### config.mk
export PLATFORM = asap7
export DESIGN_NAME = mem_port_arbiter
export DESIGN_NICKNAME = d
export VERILOG_FILES = /design/src/rtl/stack_pkg.sv /design/src/rtl/arb_rr2.sv /design/src/rtl/mem_port_arbiter.sv
export SDC_FILE = /design/constraint.sdc
export NUM_CORES = 1
export LEC_CHECK = 0
export ABC_AREA = 1
export BUFFER_PORTS_ARGS = -buffer_cell BUFx2_ASAP7_75t_R
export CAP_MARGIN = 20
export CORE_UTILIZATION = 39
export CORNER = TC
export CTS_CLUSTER_SIZE = 14
export DETAILED_ROUTE_END_ITERATION = 12
export PLACE_DENSITY = 0.82
export SLEW_MARGIN = 15
export SYNTH_ARGS = -nofsm -noshare
export SYNTH_HDL_FRONTEND = slang
export SYNTH_SLANG_ARGS = --single-unit
### constraint.sdc
# times in ps, capacitances in fF
create_clock -name clock -period 260 [get_ports clock]
set_input_delay 26 -clock clock [delete_from_list [all_inputs] [get_ports clock]]
set_output_delay 26 -clock clock [all_outputs]
set_load 1 [all_outputs]
### src/rtl/stack_pkg.sv
// Shared types for the stack-machine memory port:
// arbiter states, requester ids, command and read-tag bundles.
package stack_pkg;

  localparam int CMD_ADDR_W = 8;
  localparam int CMD_DATA_W = 8;

  typedef enum logic [1:0] {
    PRIO_CORE = 2'd0,
    PRIO_HOST = 2'd1,
    LOCKED    = 2'd2
  } arb_state_e;

  typedef enum logic {
    REQ_CORE = 1'b0,
    REQ_HOST = 1'b1
  } requester_e;

  typedef struct packed {
    logic                  we;
    logic [CMD_ADDR_W-1:0] addr;
    logic [CMD_DATA_W-1:0] wdata;
  } mem_cmd_t;

  // Read-return tag: who owns the next-cycle rdata, if anyone
  typedef struct packed {
    logic       rd;
    requester_e owner;
  } rd_tag_t;

  function automatic arb_state_e rr_flip(
    input arb_state_e s
  );
    return (s == PRIO_CORE) ? PRIO_HOST : PRIO_CORE;
  endfunction

endpackage

### src/rtl/arb_rr2.sv
// Two-way combinational pick: bit 0 is core, bit 1 is host.
// prio selects the tie winner; lock restricts grants to the host.
module arb_rr2
  import stack_pkg::*;
(
  input  logic [1:0] req,
  input  logic       prio,
  input  logic       lock,
  output logic [1:0] gnt
);

  always_comb begin
    gnt = 2'b00;
    unique case (1'b1)
      lock:
        gnt[1] = req[1];
      (!lock && (&req)):
        gnt = prio ? 2'b10 : 2'b01;
      default:
        gnt = req;
    endcase
  end

endmodule

### src/rtl/mem_port_arbiter.sv
// Shares one synchronous memory port between core and host,
// round-robin with a host lock, routing 1-cycle read data back.
module mem_port_arbiter
  import stack_pkg::*;
#(
  parameter int ADDR_W     = CMD_ADDR_W,
  parameter int DATA_W     = CMD_DATA_W,
  parameter int HOST_FIRST = 0
) (
  input  logic              clock,
  input  logic              reset,
  input  logic              core_req,
  input  logic              core_we,
  input  logic [ADDR_W-1:0] core_addr,
  input  logic [DATA_W-1:0] core_wdata,
  output logic              core_gnt,
  output logic              core_rvalid,
  output logic [DATA_W-1:0] core_rdata,
  input  logic              host_req,
  input  logic              host_we,
  input  logic [ADDR_W-1:0] host_addr,
  input  logic [DATA_W-1:0] host_wdata,
  input  logic              host_lock,
  output logic              host_gnt,
  output logic              host_rvalid,
  output logic [DATA_W-1:0] host_rdata,
  output logic              mem_en,
  output logic              mem_we,
  output logic [ADDR_W-1:0] mem_addr,
  output logic [DATA_W-1:0] mem_wdata,
  input  logic [DATA_W-1:0] mem_rdata
);

  localparam arb_state_e RST_STATE =
    (HOST_FIRST != 0) ? PRIO_HOST : PRIO_CORE;

  arb_state_e state_q, state_d;
  rd_tag_t    tag_q, tag_d;

  logic [1:0] req;
  logic [1:0] gnt;
  logic       gnt_any;
  mem_cmd_t   core_cmd, host_cmd, cmd;

  // Requests are masked during reset so all outputs read 0
  assign req = {host_req, core_req} & {2{~reset}};

  arb_rr2 u_pick (
    .req  (req),
    .prio (state_q == PRIO_HOST),
    .lock (state_q == LOCKED),
    .gnt  (gnt)
  );

  assign core_gnt = gnt[0];
  assign host_gnt = gnt[1];
  assign gnt_any  = |gnt;

  assign core_cmd = '{
    we:    core_we,
    addr:  core_addr,
    wdata: core_wdata
  };
  assign host_cmd = '{
    we:    host_we,
    addr:  host_addr,
    wdata: host_wdata
  };

  always_comb begin
    cmd = '0;
    unique case (1'b1)
      gnt[1]:  cmd = host_cmd;
      gnt[0]:  cmd = core_cmd;
      default: cmd = '0;
    endcase
  end

  assign mem_en    = gnt_any;
  assign mem_we    = cmd.we;
  assign mem_addr  = cmd.addr;
  assign mem_wdata = cmd.wdata;

  always_comb begin
    state_d = state_q;
    unique case (state_q)
      LOCKED:
        state_d = host_lock ? LOCKED : PRIO_CORE;
      default: begin
        if (gnt[1] && host_lock)
          state_d = LOCKED;
        else if (&req)
          state_d = rr_flip(state_q);
      end
    endcase
  end

  always_comb begin
    tag_d       = '0;
    tag_d.rd    = gnt_any & ~cmd.we;
    tag_d.owner = gnt[1] ? REQ_HOST : REQ_CORE;
  end

  always_ff @(posedge clock or posedge reset) begin
    if (reset) begin
      state_q <= RST_STATE;
      tag_q   <= '0;
    end else begin
      state_q <= state_d;
      tag_q   <= tag_d;
    end
  end

  assign core_rvalid = tag_q.rd && (tag_q.owner == REQ_CORE);
  assign host_rvalid = tag_q.rd && (tag_q.owner == REQ_HOST);
  assign core_rdata  = core_rvalid ? mem_rdata : '0;
  assign host_rdata  = host_rvalid ? mem_rdata : '0;

  always_comb begin
    assert (!(core_gnt && host_gnt));
    assert (!(core_rvalid && host_rvalid));
  end

endmodule

Word-level counts from Yosys, hierarchy flattened
Index checks and enable logic that the tools add are counted.
W data, S select, Z words.
{"block": "word_totals", "reg_bits": 4, "input_bits": 47, "wordCells": 31}
{"block": "classes", "eq_ne": 2, "mux": 12, "bitwise_logic": 5, "reduce_logical": 9}
{"cell": "$pmux W17 S2", "n": 1}
{"cell": "$mux W8", "n": 2}
{"cell": "$mux W2", "n": 5}
{"cell": "$logic_and A1 B1 Y1", "n": 4}
{"cell": "$mux W1", "n": 3}
{"cell": "$not A1 Y1", "n": 3}
{"cell": "$reduce_bool A3 Y1", "n": 1}
{"cell": "$and A2 B2 Y2", "n": 1}
{"cell": "$eq A2 B1 Y1 const B", "n": 1}
{"cell": "$eq A2 B2 Y1 const B", "n": 1}
{"cell": "$logic_not A2 Y1", "n": 1}
{"cell": "$pmux W1 S2", "n": 1}
{"cell": "$reduce_and A2 Y1", "n": 1}
{"cell": "$reduce_or A2 Y1", "n": 1}
{"cell": "$and A1 B1 Y1", "n": 1}
{"cell": "$logic_not A1 Y1", "n": 1}

Longest topological paths before layout
Gate-level depths: netlist (run 1).
{"block": "logic_depth", "word_depth": 8, "mapped_depth": 8}

By module
Synthesis (run 1) repeated with hierarchy kept, for this count alone.
{"block": "hier_totals", "cells_unflattened": 74, "area_unflattened_um2": 8.486}
{"module": "mem_port_arbiter", "n_inst": 1, "cells_per_inst": 69, "area_each_um2": 7.902, "seq_area_each_um2": 1.516}
{"module": "arb_rr2", "n_inst": 1, "cells_per_inst": 5, "area_each_um2": 0.583, "seq_area_each_um2": 0.000}

Worst setup path before layout (run 1)
No wires, ideal clock.
{"block": "synth_timing", "path_kind": "flip-flop to output port", "startpoint": "reg state_q[0]", "endpoint": "out mem_addr[0]", "arrival_time_ps": 203.4, "required_ps": 234.0, "slack_ps": 30.6, "path_stages_with_launch": 8, "cell_sequence": "DFFASRHQNx1 > INVx3 > NOR2x1 > NOR2x2 > NAND2x2 > BUFx12f > BUFx12f > OAI22x1"}
{"block": "synth_via", "elab_chain_cells": 5, "word_cells_on_any_way": 8, "cone_classes": "eq/ne: 2; mux: 4; reduce/logical: 2"}
{"item": "from (decl)", "line_no": "mem_port_arbiter.sv:37", "text": "arb_state_e state_q, state_d;"}
{"item": "from (signal assigned)", "line_no": "mem_port_arbiter.sv:109", "text": "state_q <= state_d;"}
{"item": "$eq A2 B2 Y1", "line_no": "mem_port_arbiter.sv:51", "text": ".lock (state_q == LOCKED),"}
{"item": "$logic_not A1 Y1", "line_no": "arb_rr2.sv:17", "text": "(!lock && (&req)):"}
{"item": "$logic_and A1 B1 Y1", "line_no": "arb_rr2.sv:17"}
{"item": "$pmux W1 S2 / $mux W1 (equally long branches)", "line_no": "arb_rr2.sv:14", "text": "unique case (1'b1)"}
{"item": "$pmux W17 S2 (*)", "line_no": "mem_port_arbiter.sv:72", "text": "unique case (1'b1)"}
{"item": "to (decl)", "line_no": "mem_port_arbiter.sv:29", "text": "output logic [ADDR_W-1:0] mem_addr,"}
Every way passes the cells marked *; elsewhere a longest branch is shown, timed or not.

Worst setup path in the final report (run 1)
{"block": "layout_timing", "startpoint": "reg state_q[0]", "endpoint": "out mem_addr[6]"}
Same word-level chain as after synthesis.

==> flow_results.org, run 1 <==
** Setup path
- The worst setup path is launched from a flop.
- Of all nets on the critical path, the largest fanout is 5.
- CP Data Arrival Time :: around 250 ps
- At the worst endpoint, the required time is 234 ps.
- Type of the worst setup path :: flop to output pin
- STA classifies the critical path endpoint as an output pin.
- R2R cell count :: 8

** Timing
- Final-report setup violation count :: 18
- Min cycle time layout :: approximately 270 ps
- Unrepaired setup endpoints after global routing :: yes
- Summed over all failing endpoints, the final setup total negative slack is -215 ps.
- Setup clock skew after layout :: about 1.3 ps
- Fmax achieved :: about 3600 MHz
- Period Utilization, post-route :: 105%
- Measured against its own limit, the worst slew margin works out to 81.4%.
- The count of pins over their slew limit came to 0.
- Post-route worst hold slack :: 13.7 ps
- Across all setup checks in the final design, the least slack found is -14.2 ps.
- At the pin with the least slew margin, the transition time is 59.5 ps.
- Final hold violation count :: 0

** Pwr
- Sequential cells burn 12.2% of the power.
- The clock network is responsible for between 8 and 9% of the overall power.
- Combinational logic is responsible for around four fifths of the overall power.
- Worst-case vdd ir drop :: between 5 and 6 mV
- In this run the power density over the cells is ~11000 nW/um2.
- Net switching is between 40% and 50% of the power.
- Cell internal power dissipation :: between 100 and 150 uW
- Switching power summed over all nets :: around 94 uW
- Summed over all cells, the static leakage comes to between 0.015 and 0.02 uW.

** Floorplanning
- Effective utilization at floorplan :: between 40% and 50%
- 85 I/O pins were placed.
- From left edge to right edge, the die measures 7.41 um.
- Die H :: 7.41 um
- Count of standard-cell rows :: 19
- The floorplan step defined a die boundary enclosing between 50 and 60 um2.
- The core region is between 20 and 30 um2.

** Clocking
- Clock-pin slew was measured on the worst setup and hold paths at 10 ps.
- Total clock sinks :: 4
- At the later pin of the worst-skew pair, clock insertion delay measures 34 ps.
- Longest Clk Path Bufs :: 2
- Number of CTS-inserted buffers :: 3
- In this run the number of H-tree levels came out at 1.
- In this run the clock root is driven by a BUFx2_ASAP7_75t_R.
- TritonCTS built the clock tree.

** Yosys
- Counting instances in the post-synthesis netlist gives the leading cell types as 42 x INVx1_ASAP7_75t_R, 17 x OAI22x1_ASAP7_75t_R, 9 x AND2x2_ASAP7_75t_R.
- After synthesis, the cell types taking the most area are OAI22x1_ASAP7_75t_R 22%, INVx1_ASAP7_75t_R 16%, DFFASRHQNx1_ASAP7_75t_R 13%, AND2x2_ASAP7_75t_R 6.9%, BUFx12f_ASAP7_75t_R 6.9%.
- Combined area of all synthesized cells :: approximately 11 um2
- The largest total area in the synthesized netlist belongs to OAI22x1_ASAP7_75t_R.
- By area, the combinational part of the netlist is dominated by simple AND/OR/NAND/NOR gates.
- In the synthesized netlist the async set-or-reset flop fraction comes to between 90% and 100%.
- For this run, the number of Yosys warnings is 1.
- Predominant post-synthesis flop cell :: DFFASRHQNx1_ASAP7_75t_R
- Post-synthesis share of cell area spent on full adders, half adders and majority gates :: 0%
- The synthesized netlist devotes 26.0% of its cell area to compound gates.
- Post-synthesis simple-gate area fraction :: between 30 and 40%
- Synthesized-area fraction occupied by xor and xnor cells :: 0%
- Most numerous cell in the Yosys netlist :: INVx1_ASAP7_75t_R
- Synthesis instantiated 21 different standard cells from the library.
- Post-synthesis cell count :: approximately 110
- Share of synthesized area occupied by flip-flops and latches :: between 10% and 20%
- Syn_area_per_cell :: slightly above 0.1 um2
- Number of storage elements in the synthesis netlist :: 4
- Proportion of netlist area held by the largest area contributor :: between 20% and 30%

** Finish
- Area added between synthesis and finish :: 82.4%
- Share of final-layout standard cells stronger than drive strength 1 :: about three fifths
- Final std cells w/o fill :: ~260
- The number of antenna diodes in the final layout is 0.
- For this run, the post-layout net count is ~270.
- Summed area of non-filler cells in the final layout :: ~21 um2

** Placement
- Last weighted congestion value of the routability-driven placer :: approximately 0.58
- Summing all placed instances gives a cell area of around 18 um2.
- The number of placed instances, taps included, is 239.
- I/O Buffers :: 84
- Detail Placement HPWL :: approximately 300 um

** Hold path
- The worst hold path was traced through 2 stages.
- Path class of the lowest-slack min-delay path :: input port to flop

** Global routing
- Combined global-route utilization of all metal layers :: 7.69%
- Number of global-route vias before repair :: between 1000 and 1500
- Global routing finished with a remaining overflow of 0.
- First-pass GRT wire length :: 571 um
- Pin count of the biggest net entering global routing :: 20

** Detailed routing
- Dividing the detail-routed wire length by the instance count gives around 1.4 um.
- Post-route antenna net violation count :: 0
- Before antenna repair, the detailed router went through 2 iterations.
- DRC :: 0
- Total Routed Length :: around 350 um
- Avg Vias per Cell :: 5.00
- Drt first-iter violations :: 12
- Summing over every cut layer, the via total after detailed routing is around 1300.

** Run status
- Violations in the final reports :: setup timing
- Result of the run :: finished with violations

** Run
- The tool flagged a number of max-cap violations equal to 0.
kinds of logic after synthesis:
family,count (synthesis)
other cells,1
buf+inv,49
compound gates,21
flops,4
simple gates,38
repair_timing:
action                                 CTS  global route
setup buffers                            6             5
hold buffers                             1             0
gates resized for setup                 17            11
setup endpoints to repair               19            19
pin swaps                                9             7
cloned                                   1             2
endpoints found under the hold margin    4             0
final cells by class:
cell class / instances / area [um2]
clock buffers: 3 / 0.219
multi-input cells: 59 / 7.06
well taps: 38 / 1.11
repair buffers: 105 / 8.73
inverters: 44 / 2.04
tie cells: 4 / 0.175
flip-flops and latches: 4 / 1.52
fillers: 126 / 6.58
through the flow:
stage | total power, uW | util, % | setup slack (ps)
2_1_floorplan | 117 | - | 30.6
3_3_place_gp | 153 | 67.4 | 14.2
3_5_place_dp | 156 | 67.4 | 8.35
4_1_cts | 204 | 72.5 | -21.6
5_1_grt | 228 | 76.0 | -21.7
6_report | 220 | 76.0 | -14.2
flip-flops by register name, summed over array words and instances, names as in the netlist:
| name | count |
|---|---|
| state_q | 2 |
| tag_q | 2 |
power by group through the flow:
stage	combinational (uW)	clock, uW	sequential, uW
after floorplan	85.9	0	31.4
final	175	18.6	26.7
after global placement	124	0	29.1
after detailed placement	126	0	29.5
after CTS	159	18.4	26.7
after global routing	182	19.6	27.0
critical path, cell delays in order, from the launching register on:
cell	delay [ps]
DFFASRHQNx1_ASAP7_75t_R	65
INVx3_ASAP7_75t_R	16
BUFx6f_ASAP7_75t_R	21
NAND3x2_ASAP7_75t_R	13
NAND2x2_ASAP7_75t_R	14
NAND2x2_ASAP7_75t_R	19
BUFx3_ASAP7_75t_R	28
OAI22x1_ASAP7_75t_R	13
BUFx2_ASAP7_75t_R	21
path summary, 6_finish.rpt:
check                                             from                endpoint  slack, ps
worst max-delay path            state_q[0]$_DFFE_PP0P_             mem_addr[6]        -14
min in group asynchronous                        reset  state_q[0]$_DFFE_PP0P_         15
worst min-delay path                           host_we      tag_q[1]$_DFF_PP0_         14
max in group asynchronous                        reset      tag_q[1]$_DFF_PP0_        226
worst min register to register  state_q[0]$_DFFE_PP0P_  state_q[0]$_DFFE_PP0P_        107
worst max register to register  state_q[1]$_DFFE_PP0P_      tag_q[1]$_DFF_PP0_         26
placed cells by master, fill, tap and decap left out, types with 2 or more instances in the layout:
master,count
BUFx2_ASAP7_75t_R,74
INVx1_ASAP7_75t_R,40
BUFx3_ASAP7_75t_R,26
OAI22x1_ASAP7_75t_R,17
AND2x2_ASAP7_75t_R,9
AND3x1_ASAP7_75t_R,8
NOR2x1_ASAP7_75t_R,7
BUFx6f_ASAP7_75t_R,7
NAND2x1_ASAP7_75t_R,4
NOR2x2_ASAP7_75t_R,4
DFFASRHQNx1_ASAP7_75t_R,4
TIEHIx1_ASAP7_75t_R,4
NAND2x2_ASAP7_75t_R,3
INVx3_ASAP7_75t_R,2
NOR3x1_ASAP7_75t_R,2
per-layer routing:
layer  wire length [um]  vias up  global-route usage (%)
M1                    -      546                       -
M2                  115      604                    13.4
M3                  152      113                    14.6
M4                   63       23                    6.51
M5                   23        0                    3.50
M6                    0        0                       0
M7                    0        -                       0
No activity file was read; power rests on OpenSTA's default activity.
==> run 2, diff against run 1 <==
--- a/config.mk
+++ b/config.mk
@@ -8,11 +8,11 @@
 export ABC_AREA = 1
 export BUFFER_PORTS_ARGS = -buffer_cell BUFx2_ASAP7_75t_R
 export CAP_MARGIN = 20
-export CORE_UTILIZATION = 39
+export CORE_UTILIZATION = 35
 export CORNER = TC
 export CTS_CLUSTER_SIZE = 14
 export DETAILED_ROUTE_END_ITERATION = 12
-export PLACE_DENSITY = 0.82
+export PLACE_DENSITY = 0.75
 export SLEW_MARGIN = 15
 export SYNTH_ARGS = -nofsm -noshare
 export SYNTH_HDL_FRONTEND = slang
==> flow_results.org, run 2 (same netlist as run 1, synthesis figures left out) <==
** Run status
- Result of the run :: finished with violations (unchanged)
- Violations in the final reports :: setup timing (unchanged)

** Setup path
- Critical-path cell list: INVx3 -> NOR2x2 -> NOR2x2 -> NAND2x2 -> NAND2x2 -> BUFx6f -> OAI22x1 -> BUFx3 (was INVx3 -> BUFx6f -> NAND3x2 -> NAND2x2 -> NAND2x2 -> BUFx3 -> OAI22x1 -> BUFx2).
- The start of the worst register-to-register path is state_q[0]$_DFFE_PP0P_ (was state_q[1]$_DFFE_PP0P_).
- Type of the worst setup path :: flop to output pin (unchanged)
- The type of element launching the critical path is a flop (unchanged).
- The capture instance of the worst register-to-register path was state_q[0]$_DFFE_PP0P_ (was tag_q[1]$_DFF_PP0_).
- The worst reg-to-reg path cell count came to 9 (was 8).
- Critical Path Max Stage Delay :: 67 ps (was 65 ps)
- Worst path required time :: 234 ps (about the same)
- The capturing element type of the critical path was an output pin (unchanged).
- Setup slack on the worst flop-to-flop path :: 25 ps (was 26 ps)
- CP Data Arrival Time :: 244 ps (was 248 ps)
- Slowest cell on crit path :: DFFASRHQNx1_ASAP7_75t_R (unchanged)
- The kind of cell with the highest combined delay on the critical path is flip-flops (was buffers and inverters).
- The total buffers and inverters traversed by the critical path was 3 (was 4).
- The biggest fanout along the worst timing path was 7 (was 5).

** Global routing
- The M4 routing resource usage after global routing was 5.75% (was 6.51%).
- Pin count of the biggest net entering global routing :: 20 (unchanged)
- The peak-usage layer in the global routing report is M3 (unchanged).
- The wire length of the first global-routing pass was 522 um (was 571 um).
- Number of global-route vias before repair :: 1255 (was 1357)
- GRT Residual Overflow :: 0 (unchanged)
- Grt M3 use :: 12.2% (was 14.6%)
- M2 usage in global routing :: 11.5% (was 13.4%)
- Combined global-route utilization of all metal layers :: 6.66% (was 7.69%)

** Detailed routing
- Routed wire length per instance :: 1.30 um (was 1.38 um)
- Total Routed Length :: 324 um (was 354 um)
- Number of vias after detailed routing :: 1223 (was 1286)
- Count of TritonRoute iterations in the first routing pass :: 2 (unchanged)
- DRC :: 0 (unchanged)
- Post-route antenna net violation count :: 0 (unchanged)
- The number of violations reported at the end of detailed-routing iteration 0 came to 1 (was 12).
- The routed via count divided by cell count is 4.89 (was 5.00).

** Pwr
- Power per cell area :: 9490 nW/um2 (was 10600 nW/um2)
- The leakage power total came to 0.0174 uW (was 0.0198 uW).
- Worst-case vdd ir drop :: 6.88 mV (was 5.95 mV)

** Timing
- The setup TNS was -169 ps (was -215 ps).
- Period Utilization, post-route :: 104% (was 105%)
- The clock skew after layout was 1.25 ps (about the same).
- The post-layout worst setup margin was -10.2 ps (was -14.2 ps).
- The shortest clock period the worst path allows after layout came to 270 ps (was 274 ps).
- Final hold violation count :: 0 (unchanged)
- Fmax achieved :: 3700 MHz (was 3650 MHz)
- The slew at the pin closest to its max-slew limit was 59.5 ps (about the same).
- Max-slew violation count :: 0 (unchanged)
- The final-report setup violation count came to 18 (unchanged).
- Unrepaired setup endpoints after global routing: yes (unchanged).
- The max-slew headroom at the worst pin came to 81.4% (about the same).

** Finish
- The final standard cell area without fillers was 19.6 um2 (was 20.8 um2).
- Count of inserted antenna diode cells :: 0 (unchanged)
- Share of final-layout standard cells stronger than drive strength 1 :: 55.7% (was 58.9%)
- Number of nets in the final layout :: 259 (was 268)
- Leading cell type in the layout, fill and taps excluded :: BUFx2_ASAP7_75t_R (unchanged)
- The area added between synthesis and finish is 71.0% (was 82.4%).
- Commonest cells after routing, fill and taps aside: 77 x BUFx2_ASAP7_75t_R, 42 x INVx1_ASAP7_75t_R, 19 x BUFx3_ASAP7_75t_R (was 74 x BUFx2_ASAP7_75t_R, 40 x INVx1_ASAP7_75t_R, 26 x BUFx3_ASAP7_75t_R).
- Sequential cell area :: 1.52 um2 (unchanged)
- The number of filler instances in the final layout came to 194 (was 126).
- Largest registers ranked by flip-flop count: state_q (2), tag_q (2) (unchanged).
- Area of the multi-input gates :: 6.93 um2 (was 7.06 um2)

** Floorplanning
- Die extent in x :: 7.71 um (was 7.41 um)
- Count of standard-cell rows :: 20 (was 19)
- The starting utilization of the core area is 37.3% (was 41.7%).
- The area enclosed by the die boundary was 59.5 um2 (was 55.0 um2).
- The vertical die dimension came to 7.71 um (was 7.41 um).
- The number of ports placed on the die boundary was 85 (unchanged).
- Core footprint :: 30.6 um2 (was 27.4 um2)

** Placement
- The routability congestion estimate from global placement is 0.537 (was 0.580).
- I/O Buffers :: 84 (unchanged)
- Detail Placement HPWL :: 291 um (was 303 um)
- The cell area after placement is 18.6 um2 (was 18.5 um2).

** Clocking
- The deepest level of the CTS H-tree was 1 (unchanged).
- Number of CTS-inserted buffers :: 3 (unchanged)
- Longest Clk Path Bufs :: 2 (unchanged)
- Clock-pin slew on the worst setup and hold paths :: 9 ps (was 10 ps)
- Clock tree root buffer cell :: BUFx2_ASAP7_75t_R (unchanged)
- The clock tree from TritonCTS was done (unchanged).
- The latest clock arrival within the worst-skew pair was 34 ps (about the same).
- Total clock sinks :: 4 (unchanged)

** Run
- The number of max-cap violations is 0 (unchanged).

** Hold path
- Worst-case hold path end point :: tag_q[1]$_DFF_PP0_ (unchanged)
- The source of the worst hold timing path was host_we (unchanged).
- Path class of the lowest-slack min-delay path :: input port to flop (unchanged)
- The number of instances on the worst hold path is 2 (unchanged).
run 2: changes by cell type in the layout (fill, tap and decap cells not counted), moves of 2 or more:
cell | before | now
BUFx3_ASAP7_75t_R | 26 | 19
BUFx6f_ASAP7_75t_R | 7 | 2
BUFx2_ASAP7_75t_R | 74 | 77
INVx1_ASAP7_75t_R | 40 | 42
run 2: timing repair:
item,CTS,global route
endpoints found under the hold margin,4,0
pin swaps,5,4
gates resized for setup,12,1
setup buffers,3,1
hold buffers,1,0
endpoints found under the setup margin,19,19
cloned,0,0
run 2: worst max-delay path by stage:
stage,end,slack [ps],cells after the start,start
6_report,mem_addr[4],-10,8,state_q[0]$_DFFE_PP0P_
2_1_floorplan,mem_addr[0],31,7,state_q[0]$_DFFE_PP0P_
4_1_cts,mem_addr[5],-12,8,state_q[0]$_DFFE_PP0P_
5_1_grt,mem_we,-19,8,state_q[0]$_DFFE_PP0P_
3_5_place_dp,mem_addr[0],12,8,state_q[0]$_DFFE_PP0P_
3_3_place_gp,mem_addr[0],15,8,state_q[0]$_DFFE_PP0P_
run 2: worst reg2reg max path, delay by kind of cell, from the launching register on:
kind	cells	stage delay [ps]
AND/OR/NAND/NOR	6	86
flip-flops	1	67
buffers and inverters	3	65
run 2: cell type report:
cell class / count / area share [%]
repair buffers: 96 / 38.6
multi-input cells: 59 / 35.4
inverters: 44 / 10.2
flip-flops and latches: 4 / 7.76
well taps: 40 / 5.97
clock buffers: 3 / 1.12
tie cells: 4 / 0.895
run 2: layer usage:
| layer | wire length [um] | vias up | share of wire (%) |
|---|---|---|---|
| M1 | - | 529 | - |
| M2 | 92 | 563 | 28 |
| M3 | 134 | 102 | 41 |
| M4 | 68 | 29 | 21 |
| M5 | 29 | 0 | 9.0 |
| M6 | 0 | 0 | 0 |
| M7 | 0 | - | 0 |
run 2: power breakdown:
group          internal (uW)  switching [uW]  total (uW)  leakage [uW]
combinational           67.4            69.6         137        0.0166
sequential              23.3            6.70        30.0      0.000658
clock                   11.6            6.92        18.5      0.000205
run 2: through the flow:
step	worst slack, ps	total power, uW	instances	util, %	hold slack [ps]
6_report	-10.2	186	250	63.9	15.0
5_1_grt	-19.0	194	250	63.9	13.6
4_1_cts	-12.1	185	249	63.4	13.5
3_5_place_dp	11.7	156	242	60.9	35.7
3_3_place_gp	14.7	155	242	60.9	35.6
2_1_floorplan	30.6	117	116	-	8.79
==> run 3, diff against run 2 <==
--- a/config.mk
+++ b/config.mk
@@ -5,14 +5,13 @@
 export SDC_FILE = /design/constraint.sdc
 export NUM_CORES = 1
 export LEC_CHECK = 0
-export ABC_AREA = 1
 export BUFFER_PORTS_ARGS = -buffer_cell BUFx2_ASAP7_75t_R
 export CAP_MARGIN = 20
-export CORE_UTILIZATION = 35
+export CORE_UTILIZATION = 34
 export CORNER = TC
 export CTS_CLUSTER_SIZE = 14
 export DETAILED_ROUTE_END_ITERATION = 12
-export PLACE_DENSITY = 0.75
+export PLACE_DENSITY = 0.82
 export SLEW_MARGIN = 15
 export SYNTH_ARGS = -nofsm -noshare
 export SYNTH_HDL_FRONTEND = slang
==> flow_results.org, run 3 <==
** Yosys
- Post-synth top cells: 10 x AND2x2_ASAP7_75t_R, 9 x AND3x1_ASAP7_75t_R, 9 x AO32x2_ASAP7_75t_R (was 42 x INVx1_ASAP7_75t_R, 17 x OAI22x1_ASAP7_75t_R, 9 x AND2x2_ASAP7_75t_R).
- Post-synth ARST share :: 100% (unchanged)
- The sequential element share of the synthesized area was 18.1% (was 13.3%).
- Combined area of all synthesized cells :: 8.38 um2 (was 11.4 um2)
- Post-synthesis cell count :: 71 (was 113)
- Syn_area_per_cell :: 0.118 um2 (was 0.101 um2)
- The unique cell type count in the Yosys netlist came to 23 (was 21).
- Predominant post-synthesis flop cell :: DFFASRHQNx1_ASAP7_75t_R (unchanged)
- Leading post-synthesis cells by cell area: DFFASRHQNx1_ASAP7_75t_R 18%, AO32x2_ASAP7_75t_R 14%, AO32x1_ASAP7_75t_R 11%, AND2x2_ASAP7_75t_R 10%, AND3x1_ASAP7_75t_R 9.4% (was OAI22x1_ASAP7_75t_R 22%, INVx1_ASAP7_75t_R 16%, DFFASRHQNx1_ASAP7_75t_R 13%, AND2x2_ASAP7_75t_R 6.9%, BUFx12f_ASAP7_75t_R 6.9%).
- The cell taking the most area after synthesis is DFFASRHQNx1_ASAP7_75t_R (was OAI22x1_ASAP7_75t_R).
- The number of warnings reported in the yosys synthesis log came to 1 (unchanged).
- Most numerous cell in the Yosys netlist :: AND2x2_ASAP7_75t_R (was INVx1_ASAP7_75t_R)
- Number of storage elements in the synthesis netlist :: 4 (unchanged)
- Proportion of netlist area held by the largest area contributor :: 18.1% (was 21.7%)

** Setup path
- Launching element type of the critical path :: flop (unchanged)
- Maximum fanout encountered on the critical timing path :: 19 (was 7)
- The capturing element type of the critical path was an output pin (unchanged).
- Setup slack on the worst flop-to-flop path :: 24 ps (was 25 ps)
- The data arrival time at the worst-slack endpoint is 244 ps (about the same).
- Worst path required time :: 234 ps (about the same)
- The path type of the worst setup path was flop to output pin (unchanged).

** Finish
- The non-filler instance count after layout came to 202 (was 250).
- The number of nets in the finished design is 215 (was 259).
- The share of post-route cells with drive strength above 1 was 76.5% (was 55.7%).
- The post-layout utilization of the core came to 69.0% (was 63.9%).
- Commonest cells after routing, fill and taps aside: 69 x BUFx2_ASAP7_75t_R, 25 x BUFx3_ASAP7_75t_R, 10 x AND2x2_ASAP7_75t_R (was 77 x BUFx2_ASAP7_75t_R, 42 x INVx1_ASAP7_75t_R, 19 x BUFx3_ASAP7_75t_R).
- The most common cell after layout, fill and taps aside is BUFx2_ASAP7_75t_R (unchanged).
- Largest registers ranked by flip-flop count: state_q (2), tag_q (2) (unchanged).
- The number of antenna cells inserted was 0 (unchanged).
- Summed area of non-filler cells in the final layout :: 16.5 um2 (was 19.6 um2)
- The area added between synthesis and finish was 96.5% (was 71.0%).

** Placement
- Area post-placement :: 15.1 um2 (was 18.6 um2)
- Placed cell count :: 191 (was 242)
- The number of buffers inserted by port buffering came to 84 (unchanged).
- Detail Placement HPWL :: 280 um (was 291 um)
- Last weighted congestion value of the routability-driven placer :: 0.581 (was 0.537)

** Floorplanning
- Die H :: 6.97 um (was 7.71 um)
- Core footprint :: 23.9 um2 (was 30.6 um2)
- The number of ports placed on the die boundary was 85 (unchanged).
- The area enclosed by the die boundary came to 48.5 um2 (was 59.5 um2).
- The cell row count came to 18 (was 20).
- Die extent in x :: 6.97 um (was 7.71 um)
- The starting utilization of the core area is 35.1% (was 37.3%).

** Run
- Count of max-cap constraint violations :: 0 (unchanged)

** Run status
- Result of the run: finished with violations (unchanged).
- Violations in the final reports :: setup timing (unchanged)

** Clocking
- Clock-pin slew on the worst setup and hold paths :: 10 ps (was 9 ps)
- Total clock sinks :: 4 (unchanged)
- Number of levels in the clock H-tree :: 1 (unchanged)
- The clock tree from TritonCTS was done (unchanged).
- The latest clock arrival within the worst-skew pair was 34 ps (about the same).
- Number of CTS-inserted buffers :: 3 (unchanged)
- The number of buffers between clock root and the deepest sink was 2 (unchanged).
- Clock tree root buffer cell :: BUFx2_ASAP7_75t_R (unchanged)

** Timing
- The final-report setup violation count is 17 (was 18).
- The slew at the pin closest to its max-slew limit is 62.7 ps (was 59.5 ps).
- The final hold slack is 12.7 ps (was 15.0 ps).
- Final hold violation count :: 0 (unchanged)
- The ratio of final minimum period to clock period was 104% (about the same).
- Relative slew margins :: 80.4% (was 81.4%)
- Setup clock skew after layout :: 0.959 ps (was 1.25 ps)
- Max-slew violation count :: 0 (unchanged)
- The post-layout worst setup margin is -9.98 ps (was -10.2 ps).
- Unrepaired setup endpoints after global routing :: yes (unchanged)
- Min cycle time layout :: 270 ps (about the same)
- The fmax came to 3700 MHz (about the same).

** Global routing
- The wire length of the first global-routing pass is 571 um (was 522 um).
- Pin count of the biggest net entering global routing :: 20 (unchanged)
- GRT Residual Overflow :: 0 (unchanged)
- The via count of the first global-routing pass was 1259 (was 1255).
- Combined global-route utilization of all metal layers :: 9.03% (was 6.66%)

** Detailed routing
- Sum of M4 wire segment lengths after detailed routing :: 52 um (was 68 um)
- Routed M2 length :: 118 um (was 92 um)
- Post-route antenna net violation count :: 0 (unchanged)
- DRC :: 0 (unchanged)
- Number of vias after detailed routing :: 1253 (was 1223)
- Routed wire length per instance :: 1.84 um (was 1.30 um)
- The number of violations reported at the end of detailed-routing iteration 0 was 8 (was 1).
- The iteration count of the initial detailed-routing pass was 4 (was 2).
- M3 WL post-DR :: 175 um (was 134 um)
- The routed wire length is 372 um (was 324 um).
- Avg Vias per Cell :: 6.20 (was 4.89)

** Pwr
- Power per cell area :: 6880 nW/um2 (was 9490 nW/um2)
- The leakage power total came to 0.0163 uW (was 0.0174 uW).
- Worst-case vdd ir drop :: 3.11 mV (was 6.88 mV)

** Hold path
- Path class of the lowest-slack min-delay path :: input port to asynchronous set/reset pin (was input port to flop)
==> run 3: cell count changes after synthesis, sizes merged, moves of 3 or more <==
cell | before | now
AO32 | 0 | 17
INV | 44 | 7
NAND2 | 7 | 1
NOR2 | 11 | 1
OA21 | 0 | 3
OAI22 | 17 | 0
==> run 3: per-layer routing <==
| metal | up-vias | global-route usage [%] | share of wire [%] |
|---|---|---|---|
| M1 | 467 | - | - |
| M2 | 618 | 18.4 | 32 |
| M3 | 135 | 17.5 | 47 |
| M4 | 33 | 3.66 | 14 |
| M5 | 0 | 4.78 | 6.7 |
| M6 | 0 | 0 | 0 |
| M7 | - | 0 | 0 |
==> run 3: critical path, stage by stage (launching register included) <==
cell and delay, ps:
DFFASRHQNx1_ASAP7_75t_R 69, INVx1_ASAP7_75t_R 17, OA211x2_ASAP7_75t_R 53, AO32x2_ASAP7_75t_R 46, BUFx3_ASAP7_75t_R 19
==> run 3: where the power goes <==
| part | internal (uW) | switching (uW) |
|---|---|---|
| Combinational | 44.9 | 30.9 |
| Sequential | 16.1 | 2.82 |
| Clock | 11.6 | 7.04 |
==> run 3: cells by family (layout without fill, tap and decap cells) <==
kind of cell	Yosys count	after routing	synth area share [%]
xor+xnor	1	1	1.91
flops	4	4	18.1
buf+inv	13	103	13.9
other cells	1	4	0.522
compound gates	26	28	36.2
simple gates	26	26	29.4
==> run 3: final timing paths <==
check,endpoint,cells after the start,startpoint
max in group asynchronous,tag_q[1]$_DFF_PP0_,3,reset
min,state_q[1]$_DFFE_PP0P_,3,reset
max,mem_addr[0],4,state_q[0]$_DFFE_PP0P_
max reg2reg,tag_q[1]$_DFF_PP0_,5,state_q[0]$_DFFE_PP0P_
min in group clock,state_q[0]$_DFFE_PP0P_,3,host_lock
min reg2reg,state_q[0]$_DFFE_PP0P_,2,state_q[1]$_DFFE_PP0P_
==> run 3: area by class of cell <==
cell class	instances	area, um2
fillers	139	7.41
tie cells	4	0.175
well taps	36	1.05
inverters	7	0.365
clock buffers	3	0.219
multi-input cells	55	5.86
repair buffers	93	7.29
flip-flops and latches	4	1.52
==> run 3: repair_timing <==
item	4_1_cts	5_1_grt
setup buffers	4	1
resized for setup	19	3
hold endpoints to repair	4	0
endpoints found under the setup margin	18	19
cloned	2	0
pin swaps	9	2
hold buffers	1	0
==> run 3: stage by stage <==
stage                     setup WS (ps)  total power [uW]  TNS, ps
after global routing              -14.9               118     -207
after global placement             13.2              81.9        0
final                             -9.98               113     -112
after CTS                         -6.16               111    -79.6
after detailed placement           7.15              83.0        0
after floorplan                    31.0              57.0        0
